### config.mk
export PLATFORM = ihp-sg13g2
export DESIGN_NAME = sad_accum_8bit
export DESIGN_NICKNAME = d
export VERILOG_FILES = /design/src/rtl/sad_accum_8bit.sv
export SDC_FILE = /design/constraint.sdc
export NUM_CORES = 1
export LEC_CHECK = 0
export BUFFER_PORTS_ARGS = -buffer_cell sg13g2_buf_2
export CAP_MARGIN = 30
export CELL_PAD_IN_SITES_DETAIL_PLACEMENT = 1
export CELL_PAD_IN_SITES_GLOBAL_PLACEMENT = 2
export CORE_MARGIN = 17
export CORE_UTILIZATION = 25
export CTS_CLUSTER_DIAMETER = 120
export DETAILED_ROUTE_END_ITERATION = 10
export PLACE_DENSITY = 0.62
export SLEW_MARGIN = 20
export SYNTH_ARGS = -nofsm -noshare
export SYNTH_HDL_FRONTEND = slang
export SYNTH_SLANG_ARGS = --single-unit
### constraint.sdc
create_clock -name clock -period 4.65 [get_ports clock]
set_clock_uncertainty 0.2 [all_clocks]
set_input_delay 0.6975 -clock clock [delete_from_list [all_inputs] [get_ports clock]]
set_output_delay 0.6975 -clock clock [all_outputs]
set_load 0.02 [all_outputs]
### src/rtl/sad_accum_8bit.sv
// Sum-of-absolute-differences accumulator: collects N_SAMPLES a/b pairs into
// one SAD value, then holds it until the consumer acknowledges.
module sad_accum_8bit #(
  parameter int N_SAMPLES = 16,
  parameter int ACC_W     = 12
) (
  input  logic             clock,
  input  logic             reset_n,
  input  logic             start,
  input  logic [7:0]       a,
  input  logic [7:0]       b,
  input  logic             in_valid,
  output logic             in_ready,
  output logic [7:0]       diff,
  output logic [ACC_W-1:0] sad,
  output logic             sad_valid,
  input  logic             sad_ack,
  output logic             busy
);

  localparam int CNT_W = (N_SAMPLES > 1) ? $clog2(N_SAMPLES) : 1;
  localparam logic [CNT_W-1:0] LAST = CNT_W'(N_SAMPLES - 1);

  typedef enum logic [1:0] {IDLE, ACCUM, DONE} state_t;

  state_t           state, next_state;
  logic [CNT_W-1:0] count;
  logic             accept;
  logic [7:0]       abs_p0;

  // Borrow of the 9-bit a-b selects negation; exact 0..255, never saturates.
  function automatic logic [7:0] abs_diff(input logic [7:0] x, input logic [7:0] y);
    logic signed [8:0] d;
    d = $signed({1'b0, x}) - $signed({1'b0, y});
    if (d < 0) d = -d;
    return d[7:0];
  endfunction

  assign accept    = (state == ACCUM) && in_valid;
  assign abs_p0    = abs_diff(a, b);
  assign in_ready  = (state == ACCUM);
  assign busy      = (state == ACCUM) || (state == DONE);
  assign sad_valid = (state == DONE);

  always_ff @(posedge clock) begin
    if (!reset_n) state <= IDLE;
    else          state <= next_state;
  end

  always_comb begin
    next_state = state;
    case (state)
      IDLE:    if (start) next_state = ACCUM;
      ACCUM:   if (accept && count == LAST) next_state = DONE;
      DONE:    if (sad_ack) next_state = IDLE;
      default: next_state = IDLE;
    endcase
  end

  // Accumulation stage: a/b only matter on accepted cycles.
  always_ff @(posedge clock) begin
    if (!reset_n || (state == IDLE && start)) begin
      sad   <= '0;
      diff  <= '0;
      count <= '0;
    end else if (accept) begin
      sad   <= sad + ACC_W'(abs_p0);
      diff  <= abs_p0;
      count <= count + 1'b1;
    end
  end

endmodule

After elaboration in Yosys (flattened, before gate mapping)
Index checks and enable logic that the tools add are counted.
{ "word_totals": {"regBits": 26, "in_bits": 21, "out_inout_bits": 23, "elab_cells": 28} }
{ "classes": {"n_addsub": 4, "order_cmp": 1, "eq_ne": 6, "mux": 5, "reduce_logical": 8} }
{ "op_table": {"columns": ["operator", "n"], "rows": [
  ["12-bit by 8-bit adder with 12-bit output", 1],
  ["9-bit by 1-bit less-than comparator with 1-bit output (second input constant)", 1],
  ["8-bit by 8-bit subtractor with 9-bit output", 1],
  ["8-bit 2-to-1 mux", 1],
  ["8-bit negation", 1],
  ["2-bit 2-to-1 mux", 3],
  ["2-bit case mux with 3 select lines", 1],
  ["4-bit by 1-bit adder with 4-bit output (second input constant)", 1],
  ["4-bit equality test (second input constant)", 1],
  ["2-bit by 1-bit != test with 1-bit output (second input constant)", 2],
  ["1-bit logical AND", 3],
  ["3-bit AND reduction", 1],
  ["2-bit by 1-bit equality test with 1-bit output (second input constant)", 1],
  ["2-bit equality test (second input constant)", 1],
  ["2-bit zero test", 1],
  ["1-bit logical OR", 2],
  ["2-bit != test (second input constant)", 1],
  ["1-bit zero test", 1]
]} }

Depth between registers and ports, before layout
Gate-level depths: netlist (run 1).
{ "depth": {"word_depth": 5, "mapped_depth": 15, "depth_no_buf": 13} }

Least setup slack after synthesis (run 1)
No wires, ideal clock.
{ "synth_path": {"path_kind": "input -> register", "from": "input port a[1]", "to": "register sad[10]", "setup_time_ns": 0.118, "arrival_ns": 2.982, "required_ns": 4.332, "path_slack_ns": 1.350, "cell_stages": 15, "cell_sequence": "buf_8 nor2b_2 o21ai_1 a21oi_1 nor4_1 or4_1 buf_4 mux2_2 mux2_2 a221oi_1 a21o_2 nand2_2 a221oi_1 a21oi_1 mux2_1"} }
{ "synth_via": {"elab_chain_cells": 4, "elab_cells_between_ends": 5, "cone_classes": "3 x add/sub; 1 x order compare; 1 x mux"} }
{ "synth_rtl": {"columns": ["item", "line_no", "text"], "rows": [
  ["from (decl)", "10", "input logic [7:0] a,"],
  ["8-bit by 8-bit subtractor with 9-bit output *", "34", "d = $signed({1'b0, x}) - $signed({1'b0, y});"],
  ["8-bit negation / 9-bit by 1-bit less-than comparator with 1-bit output (equally long branches)", "35", "if (d < 0) d = -d;"],
  ["8-bit 2-to-1 mux *", "35", null],
  ["12-bit by 8-bit adder with 12-bit output *", "67", "sad <= sad + ACC_W'(abs_p0);"],
  ["to (signal assigned)", "67", null],
  ["to (decl)", "15", "output logic [ACC_W-1:0] sad,"]
]} }
Mark *: on every way between the ends. The rest lies on a longest branch, timed or not.
A chain may end at the register's enable or synchronous reset.

Final worst setup path (run 1)
{ "layout_path": {"from": "input port a[0]", "to": "register sad[9]"} }
The elaborated chain is that of the path after synthesis.

==> results by group, run 1 <==
STA
  – RSZ-0062 raised after global routing: no
  – Period utilization: 0.787
  – Max-fanout violation count: 0
  – Final hold viol count: 0
  – Worst slew margin: 0.819
  – Tmin final: 3660 ps
  – Worst slew pin tran: 453 ps
  – Pins over their slew limit: 0
  – Post-Route Setup TNS: 0 ps
  – Final setup violation count: 0
  – Maximum clock frequency: 273 MHz

Outcome
  – Outcome: finished clean

Clocking
  – Clock transition at path regs: 50 ps
  – CTS root buf: buf_4
  – CTS Hold Bufs: 0
  – TritonCTS clock tree: built
  – Post-CTS setup repair buffer count: 0
  – TritonCTS Buffers: 5
  – Clock Tree Buf Depth: 2
  – CTS sink count: 26
  – Worst-Skew Late Latency: 190 ps
  – H-tree depth: 2
  – Post-CTS sizing: 0

Power and ir drop
  – Peak supply drop: 0.591 mV
  – Net Switching: 0.147 mW
  – Internal power: 0.411 mW
  – Clock power share: 0.164
  – Switch share: 0.263
  – Part of the power in registers: 0.564
  – Logic gate share of total power: 0.272
  – Pwr dens: 115 nW/µm²
  – Static leakage: 685 nW

Finish
  – Antenna cells: 0
  – Fin cells: 394
  – Share of cells above drive strength 1: 0.150
  – Filler cell count: 1252
  – Final nets: 415
  – Area grow syn2layout: 14.6%

Worst setup path
  – Worst r2r src: sad[0]
  – Arr. time, crit path: 3540 ps
  – Startpoint type of the worst setup path: primary input
  – RR Endpoint: sad[9]
  – Max incr delay on CP: 310 ps
  – Reg2reg setup slack: 2620 ps
  – Maximum fanout along the worst path: 7
  – CP Data Required Time: 4530 ps
  – Worst R2R Path Depth: 9
  – CP cell instances: buf_2 > nand2b_2 > o21ai_1 > a21oi_1 > nor4_1 > or4_1 > mux2_2 > mux2_2 > a221oi_1 > a21o_2 > nand2_2 > a221oi_1 > a21oi_1 > mux2_1
  – Critical path type: primary input to flip-flop
  – CP Capture Type: flip-flop
  – CP bufs+invs: 1
  – Worst path top cell family by delay: compound AO/OA/AOI/OAI gates
  – CP max-delay cell: a221oi_1

Min path
  – Hold Crit Class: flip-flop to flip-flop
  – Hold path endpoint: diff[7]
  – Worst hold start: diff[7]
  – Hold path cells: 2

Placed design
  – Port Buffers: 43
  – DP HPWL: 8.03 mm
  – Final GP Congestion: 0.471
  – Dpl cells: 387

Die
  – CORE AREA: 16200 µm²
  – Rows: 33
  – Die width: 164 µm
  – DIE HEIGHT: 164 µm
  – Tap Count: 0
  – Io pins: 44
  – Die area: 26900 µm²
  – Initial core utilization: 0.261

Logic synthesis
  – Synth top cells by count: 40 x nor2_1, 27 x a21oi_1, 26 x dfrbpq_1
  – Syn Area/Cell: 13.2 µm²
  – Ys Warns: 1
  – Synthesized cell area: 4220 µm²
  – Sequential-to-total area share from yosys stat: 0.302
  – Share of Yosys cell area claimed by the top area cell type: 0.302
  – Cell taking the most area after synthesis: dfrbpq_1
  – Top cells by area, synth: dfrbpq_1 30%, nor2_1 6.9%, a21oi_1 5.8%, xnor2_1 5.2%, o21ai_1 4.9%
  – Syn Inst Count: 319
  – Top-count cell post-synth: nor2_1
  – Synth cell types: 37
  – Synth Register Bits: 26
  – Top FF cell, synth: dfrbpq_1

Flow run
  – # Max-Cap Violations: 0

Global route
  – GRT overflow: 0
  – First-pass GRT wire length: 15.6 mm
  – Number of global-route vias before repair: 2572
  – Initial antenna violation count: 0
  – Tot GR Track Use: 0.0493
  – Largest net degree at the start of global routing: 9

Drt
  – DRT iter0 DRCs: 66
  – Routed len/inst: 24.3 µm
  – # DRC: 0
  – ANT nets after route: 0
  – Via Count: 2340
  – Pre-antenna DRT Iters: 4
  – Vias per cell: 5.94
  – Final WL: 9.59 mm
-- layer usage --
| layer | vias up | wire length (µm) | track usage | part of all wire |
|---|---|---|---|---|
| Metal5 | - | 0 | 0 | 0 |
| Metal4 | 0 | 75 | 0.000848 | 0.0078 |
| Metal3 | 15 | 4280 | 0.0828 | 0.45 |
| Metal2 | 1057 | 5230 | 0.117 | 0.55 |
| Metal1 | 1268 | - | - | - |
-- tightest hold or removal path, delay by kind of cell (launching register included) --
kind | cells | cell delay (ps)
flops | 1 | 190
compound gates | 1 | 70
simple gates | 1 | 30
-- registers in the layout, summed over array words and instances (netlist names) --
| name | flops |
|---|---|
| count | 4 |
| diff | 8 |
| sad | 12 |
| state | 2 |
-- metrics by stage --
| stage | total power, mW | setup slack [ps] | hold WS, ps | util | cell area (µm²) |
|---|---|---|---|---|---|
| 2_1_floorplan | 0.429 | 1350 | 109 | - | 4400 |
| 3_3_place_gp | 0.471 | 902 | 94.7 | 0.294 | 4750 |
| 3_5_place_dp | 0.472 | 807 | 104 | 0.294 | 4750 |
| 4_1_cts | 0.565 | 1010 | 119 | 0.299 | 4830 |
| 5_1_grt | 0.592 | 758 | 145 | 0.299 | 4830 |
| 6_report | 0.558 | 991 | 114 | 0.299 | 4830 |
-- power by group through the flow --
stage               clock network, mW  logic [mW]  registers [mW]
global route                    0.106       0.171           0.315
floorplan                           0       0.108           0.321
global placement                    0       0.151           0.320
CTS                            0.0966       0.153           0.315
finish                         0.0916       0.152           0.315
detailed placement                  0       0.153           0.320
-- cells in the final DEF, fill, tap and decap left out, types with 5 or more instances in the layout --
| master | count |
|---|---|
| buf_2 | 43 |
| a221oi_1 | 10 |
| inv_1 | 19 |
| buf_1 | 10 |
| mux2_1 | 8 |
| nor4_1 | 8 |
| nand4_1 | 8 |
| a21oi_1 | 27 |
| nand2_1 | 23 |
| and3_1 | 5 |
| nand2b_1 | 10 |
| nor2_1 | 40 |
| xor2_1 | 7 |
| and2_1 | 11 |
| o21ai_1 | 23 |
| a21o_1 | 7 |
| tiehi | 26 |
| nor3_1 | 8 |
| dfrbpq_1 | 26 |
| buf_4 | 5 |
| a22oi_1 | 5 |
| xnor2_1 | 15 |
| nor2b_1 | 13 |
| nand3_1 | 15 |
-- cell families after synthesis --
family | count (synthesis) | synth area share
AND/OR/NAND/NOR | 158 | 0.339
AO/OA/AOI/OAI | 73 | 0.179
buffers and inverters | 27 | 0.0486
flip-flops | 26 | 0.302
XOR/XNOR | 22 | 0.0757
multiplexers | 12 | 0.0533
other | 1 | 0.00172
-- cell type report --
| type | count | area, µm² | area share |
|---|---|---|---|
| timing repair buffer | 53 | 463 | 0.0957 |
| clock inverter | 2 | 10.9 | 0.00225 |
| multi-input combinational | 265 | 2730 | 0.565 |
| sequential | 26 | 1270 | 0.264 |
| clock buffer | 5 | 72.6 | 0.0150 |
| tie | 26 | 189 | 0.0390 |
| inverter | 17 | 92.5 | 0.0191 |
-- how the worst max path moves through the flow --
stage          from       to  slack [ps]  cells after the start
2_1_floorplan  a[1]  sad[10]        1350                     15
3_3_place_gp   a[0]  sad[10]         900                     14
3_5_place_dp   a[0]  sad[10]         810                     14
4_1_cts        a[0]  sad[10]        1010                     14
5_1_grt        a[0]   sad[9]         760                     14
6_report       a[0]   sad[9]         990                     14
(Power assumes the default switching activity.)
==> run 2: changes to the inputs <==
Clock period 4.65 ns to 3.45 ns, I/O delays scaled along.
==> results by group, run 2 (same netlist as run 1, synthesis figures left out) <==
Outcome
  – Outcome: finished clean (unchanged)

Drt
  – Routed len/inst: 23.3 µm (was 24.3 µm)
  – Vias per cell: 5.87 (was 5.94)
  – DRT iter0 DRCs: 61 (was 66)
  – # DRC: 0 (unchanged)
  – ANT nets after route: 0 (unchanged)
  – Final WL: 9.50 mm (was 9.59 mm)
  – Pre-antenna DRT Iters: 4 (unchanged)
  – Via Count: 2390 (was 2340)

Worst setup path
  – RR Endpoint: sad[11] (was sad[9])
  – Worst r2r src: sad[0] (unchanged)
  – Worst R2R Path Depth: 9 (unchanged)
  – Arr. time, crit path: 3020 ps (was 3540 ps)
  – Critical path type: primary input to flip-flop (unchanged)
  – CP Capture Type: flip-flop (unchanged)
  – Reg2reg setup slack: 1540 ps (was 2620 ps)
  – CP Data Required Time: 3330 ps (was 4530 ps)
  – Startpoint type of the worst setup path: primary input (unchanged)
  – Maximum fanout along the worst path: 8 (was 7)

Global route
  – Initial antenna violation count: 0 (unchanged)
  – GRT overflow: 0 (unchanged)
  – First-pass GRT wire length: 15.8 mm (was 15.6 mm)
  – Number of global-route vias before repair: 2601 (was 2572)
  – Tot GR Track Use: 0.0495 (was 0.0493)
  – Largest net degree at the start of global routing: 9 (unchanged)

STA
  – Period utilization: 0.912
  – RSZ-0062 raised after global routing: no (unchanged)
  – Pins over their slew limit: 0 (unchanged)
  – Maximum clock frequency: 318 MHz
  – Max-fanout violation count: 0 (unchanged)
  – Worst slew pin tran: 389 ps (was 453 ps)
  – Final hold viol count: 0 (unchanged)
  – Post-Route Setup TNS: 0 ps (unchanged)
  – Worst slew margin: 0.845 (was 0.819)
  – Final setup violation count: 0 (unchanged)
  – Tmin final: 3150 ps

Die
  – Tap Count: 0 (unchanged)
  – CORE AREA: 16200 µm² (unchanged)
  – Die width: 164 µm (unchanged)
  – Die area: 26900 µm² (unchanged)
  – DIE HEIGHT: 164 µm (unchanged)
  – Initial core utilization: 0.261 (unchanged)
  – Io pins: 44 (unchanged)
  – Rows: 33 (unchanged)

Placed design
  – Final GP Congestion: 0.462 (was 0.471)
  – Port Buffers: 43 (unchanged)
  – DP HPWL: 7.98 mm (was 8.03 mm)
  – Dpl cells: 397 (was 387)

Finish
  – FF/Latch Area: 1270 µm² (unchanged)
  – Filler cell count: 1246 (was 1252)
  – Final nets: 428 (was 415)
  – Most frequent cells in the layout: 44 x buf_2, 40 x nor2_1, 27 x a21oi_1, 26 x dfrbpq_1, 26 x tiehi (was 43 x buf_2, 40 x nor2_1, 27 x a21oi_1, 26 x dfrbpq_1, 26 x tiehi)
  – Area grow syn2layout: 16.9% (was 14.6%)
  – Fin cells: 407 (was 394)
  – Most common cell after layout, fill and taps aside: buf_2 (unchanged)
  – Regs by FF count: sad: 12 flops, diff: 8 flops, count: 4 flops (unchanged)
  – Share of cells above drive strength 1: 0.147 (was 0.150)
  – Max reg flops: 12 (unchanged)
  – Area taken by multi-input logic gates: 2730 µm² (unchanged)
  – Antenna cells: 0 (unchanged)
  – Most flop-heavy register: sad (unchanged)

Clocking
  – Worst-Skew Late Latency: 190 ps (about the same)
  – H-tree depth: 2 (unchanged)
  – CTS Hold Bufs: 0 (unchanged)
  – Clock Tree Buf Depth: 2 (unchanged)
  – TritonCTS clock tree: built (unchanged)
  – Clock transition at path regs: 50 ps (about the same)
  – TritonCTS Buffers: 5 (unchanged)
  – CTS sink count: 26 (unchanged)
  – CTS root buf: buf_4 (unchanged)

Power and ir drop
  – Static leakage: 677 nW (was 685 nW)
  – Peak supply drop: 0.917 mV (was 0.591 mV)
  – Pwr dens: 154 nW/µm² (was 115 nW/µm²)

Min path
  – Hold Crit Class: flip-flop to flip-flop (unchanged)
  – Hold path cells: 2 (unchanged)
  – Worst hold start: diff[0] (was diff[7])
  – Hold path endpoint: diff[0] (was diff[7])

Flow run
  – # Max-Cap Violations: 0 (unchanged)
run 2: metrics by stage:
step	util	cell area (µm²)	hold WS (ps)	setup slack (ps)	total power, mW
floorplan	-	4400	109	330	0.579
global placement	0.298	4820	96.3	61.7	0.643
detailed placement	0.298	4820	95.8	39.8	0.643
CTS	0.303	4910	112	238	0.767
global route	0.305	4930	138	38.1	0.809
finish	0.305	4930	109	305	0.759
run 2: worst max-delay path, cell delays in order:
cell	delay, ps
buf_2	60
buf_1	130
nand2b_1	120
nand2_1	60
a221oi_1	280
a21oi_1	110
or4_1	330
mux2_2	190
mux2_2	190
a221oi_1	230
a21o_2	160
nand4_1	120
o21ai_1	240
a21oi_1	130
mux2_1	150
run 2: report_power, final:
part	internal, mW	switching (mW)
clock network	0.0555	0.0674
registers	0.419	0.00548
logic	0.0853	0.126
run 2: area by class of cell:
type                       instances  share of cell area
multi-input combinational        265               0.554
sequential                        26               0.258
timing repair buffer              66               0.113
tie                               26              0.0383
inverter                          17              0.0188
clock buffer                       5              0.0147
clock inverter                     2             0.00221
run 2: what timing repair did:
item	in CTS	in global routing
setup endpoints to repair	0	4
setup buffers	0	3
gates resized for setup	0	0
run 2: worst max path at each step:
stage | start | to | slack [ps] | depth (start not counted)
floorplan | a[1] | sad[10] | 330 | 15
finish | a[4] | sad[11] | 300 | 15
global route | a[0] | sad[10] | 40 | 15
global placement | a[4] | sad[10] | 60 | 15
detailed placement | a[4] | sad[10] | 40 | 15
CTS | a[4] | sad[11] | 240 | 15
run 2: routing by layer:
layer	GRT usage	vias up	wire length [µm]
Metal4	0	0	64
Metal1	-	1301	-
Metal2	0.118	1068	5050
Metal3	0.0836	21	4390
Metal5	0	-	0
==> run 3: changes to the inputs <==
Settings changed: CORE_MARGIN 17 to not set.
Clock period 3.45 ns to 3.6 ns, I/O delays scaled along.
==> results by group, run 3 (same netlist as run 1, synthesis figures left out) <==
Clocking
  – CTS Hold Bufs: 0 (unchanged)
  – Post-CTS sizing: 0 (unchanged)
  – Worst-Skew Late Latency: 200 ps (was 190 ps)
  – CTS sink count: 26 (unchanged)
  – CTS root buf: buf_4 (unchanged)
  – Clock transition at path regs: 50 ps (about the same)
  – Post-CTS setup repair buffer count: 0 (unchanged)
  – TritonCTS Buffers: 5 (unchanged)
  – H-tree depth: 2 (unchanged)
  – TritonCTS clock tree: built (unchanged)
  – Clock Tree Buf Depth: 2 (unchanged)

Finish
  – Max reg flops: 12 (unchanged)
  – Regs by FF count: sad: 12 flops, diff: 8 flops, count: 4 flops (unchanged)
  – Area taken by multi-input logic gates: 2730 µm² (unchanged)
  – Share of cells above drive strength 1: 0.148 (was 0.147)
  – FF/Latch Area: 1270 µm² (unchanged)
  – Fin cells: 399 (was 407)
  – Area grow syn2layout: 15.4% (was 16.9%)
  – Most common cell after layout, fill and taps aside: buf_2 (unchanged)
  – Final nets: 420 (was 428)
  – Most frequent cells in the layout: 43 x buf_2, 40 x nor2_1, 27 x a21oi_1, 26 x dfrbpq_1, 26 x tiehi (was 44 x buf_2, 40 x nor2_1, 27 x a21oi_1, 26 x dfrbpq_1, 26 x tiehi)
  – Antenna cells: 0 (unchanged)
  – Most flop-heavy register: sad (unchanged)
  – Filler cell count: 1256 (was 1246)

Worst setup path
  – Crit path to: sad[10] (was sad[11])
  – CP Data Required Time: 3480 ps (was 3330 ps)
  – Startpoint type of the worst setup path: primary input (unchanged)
  – Arr. time, crit path: 3160 ps (was 3020 ps)
  – Critical Path Source: a[0] (was a[4])
  – CP cell instances: buf_2 > nand2b_2 > o21ai_1 > a21oi_1 > nor4_1 > or4_1 > mux2_2 > xnor2_1 > a221oi_1 > o21ai_1 > and2_1 > a221oi_1 > a21oi_1 > mux2_1 (was buf_2 > buf_1 > nand2b_1 > nand2_1 > a221oi_1 > a21oi_1 > or4_1 > mux2_2 > mux2_2 > a221oi_1 > a21o_2 > nand4_1 > o21ai_1 > a21oi_1 > mux2_1)
  – Maximum fanout along the worst path: 8 (unchanged)
  – Reg2reg setup slack: 1640 ps (was 1540 ps)
  – Worst R2R Path Depth: 9 (unchanged)
  – RR Endpoint: sad[10] (was sad[11])
  – Worst path top cell family by delay: compound AO/OA/AOI/OAI gates (unchanged)
  – Max incr delay on CP: 310 ps (was 330 ps)
  – Worst r2r src: sad[0] (unchanged)
  – Critical path type: primary input to flip-flop (unchanged)
  – CP max-delay cell: a221oi_1 (was or4_1)
  – CP Capture Type: flip-flop (unchanged)
  – WP depth: 14 (was 15)
  – CP bufs+invs: 1 (was 2)

STA
  – Maximum clock frequency: 306 MHz
  – Hold WS: 103 ps (was 109 ps)
  – Tmin final: 3270 ps
  – Final setup violation count: 0 (unchanged)
  – RSZ-0062 raised after global routing: no (unchanged)
  – Worst slew margin: 0.836 (was 0.845)
  – Period utilization: 0.909
  – Final hold viol count: 0 (unchanged)
  – Max-fanout violation count: 0 (unchanged)
  – Worst slew pin tran: 411 ps (was 389 ps)
  – Pins over their slew limit: 0 (unchanged)
  – Post-Route Setup TNS: 0 ps (unchanged)

Global route
  – Number of global-route vias before repair: 2635 (was 2601)
  – Metal3 usage: 0.0859 (was 0.0836)
  – First-pass GRT wire length: 15.8 mm (about the same)
  – Tot GR Track Use: 0.0495 (about the same)
  – Metal2 Use GR: 0.115 (was 0.118)
  – GRT overflow: 0 (unchanged)
  – Global Route Metal4 Usage: 0 (unchanged)
  – Gr busiest metal: Metal2 (unchanged)
  – Largest net degree at the start of global routing: 9 (unchanged)
  – Initial antenna violation count: 0 (unchanged)

Die
  – Io pins: 44 (unchanged)
  – Rows: 33 (unchanged)
  – Tap Count: 0 (unchanged)
  – Initial core utilization: 0.261 (unchanged)
  – Die area: 27200 µm² (was 26900 µm²)
  – Die width: 165 µm (was 164 µm)
  – CORE AREA: 16200 µm² (unchanged)
  – DIE HEIGHT: 165 µm (was 164 µm)

Placed design
  – Dpl cells: 392 (was 397)
  – Port Buffers: 43 (unchanged)
  – Final GP Congestion: 0.468 (was 0.462)
  – DP HPWL: 7.93 mm (was 7.98 mm)

Min path
  – Hold Crit Class: flip-flop to flip-flop (unchanged)
  – Worst hold start: diff[4] (was diff[0])

Power and ir drop
  – Static leakage: 681 nW (was 677 nW)
  – Pwr dens: 149 nW/µm² (was 154 nW/µm²)
  – Internal power: 0.532 mW (was 0.559 mW)
  – Part of the power in registers: 0.562 (was 0.559)
  – Net Switching: 0.191 mW (was 0.199 mW)
  – Peak supply drop: 0.918 mV (was 0.917 mV)
  – Switch share: 0.264 (was 0.262)
  – Clock power share: 0.165 (was 0.163)
  – Logic gate share of total power: 0.273 (was 0.279)

Drt
  – Vias per cell: 5.95 (was 5.87)
  – Via Count: 2375 (was 2390)
  – DRT iter0 DRCs: 64 (was 61)
  – Pre-antenna DRT Iters: 4 (unchanged)
  – ANT nets after route: 0 (unchanged)
  – # DRC: 0 (unchanged)
  – Final WL: 9.49 mm (was 9.50 mm)
  – Routed len/inst: 23.8 µm (was 23.3 µm)

Outcome
  – Outcome: finished clean (unchanged)

Flow run
  – # Max-Cap Violations: 0 (unchanged)
run 3: how the worst min path moves through the flow:
stage | end | slack, ps | cells after the start
after floorplan | count[3] | 110 | 2
after global placement | diff[4] | 90 | 2
after detailed placement | diff[4] | 90 | 2
after CTS | diff[4] | 110 | 2
after global routing | diff[3] | 130 | 2
final | diff[4] | 100 | 2
run 3: power groups by stage:
stage                     combinational, mW  sequential (mW)  clock (mW)
after floorplan                       0.140            0.415           0
after global placement                0.199            0.413           0
after detailed placement              0.199            0.413           0
after CTS                             0.200            0.406       0.128
after global routing                  0.224            0.407       0.142
final                                 0.198            0.407       0.120
run 3: per-stage QoR:
stage          total power [mW]  instance area, µm²  utilization  setup WS, ps
6_report                  0.724                4870        0.301           328
2_1_floorplan             0.554                4400            -           457
3_5_place_dp              0.612                4790        0.296           117
5_1_grt                   0.773                4870        0.301          60.1
3_3_place_gp              0.611                4790        0.296           165
4_1_cts                   0.734                4870        0.301           337
run 3: final cells by class:
| cell class | count | share of cell area |
|---|---|---|
| multi-input cells | 265 | 0.561 |
| flip-flops and latches | 26 | 0.262 |
| repair buffers | 58 | 0.102 |
| tie cells | 26 | 0.0387 |
| inverters | 17 | 0.0190 |
| clock buffers | 5 | 0.0149 |
| clock inverters | 2 | 0.00224 |
run 3: layer usage:
metal / wire length [µm] / vias to the layer above
Metal1: - / 1282
Metal2: 4990 / 1081
Metal3: 4410 / 12
Metal4: 88 / 0
Metal5: 0 / -
run 3: worst reg2reg max path: cells and delay by family, from the launching register on:
family / cells / stage delay, ps
AOI/OAI and AO/OA: 5 / 900
muxes: 2 / 310
DFF: 1 / 240
and+or+nand+nor: 2 / 200
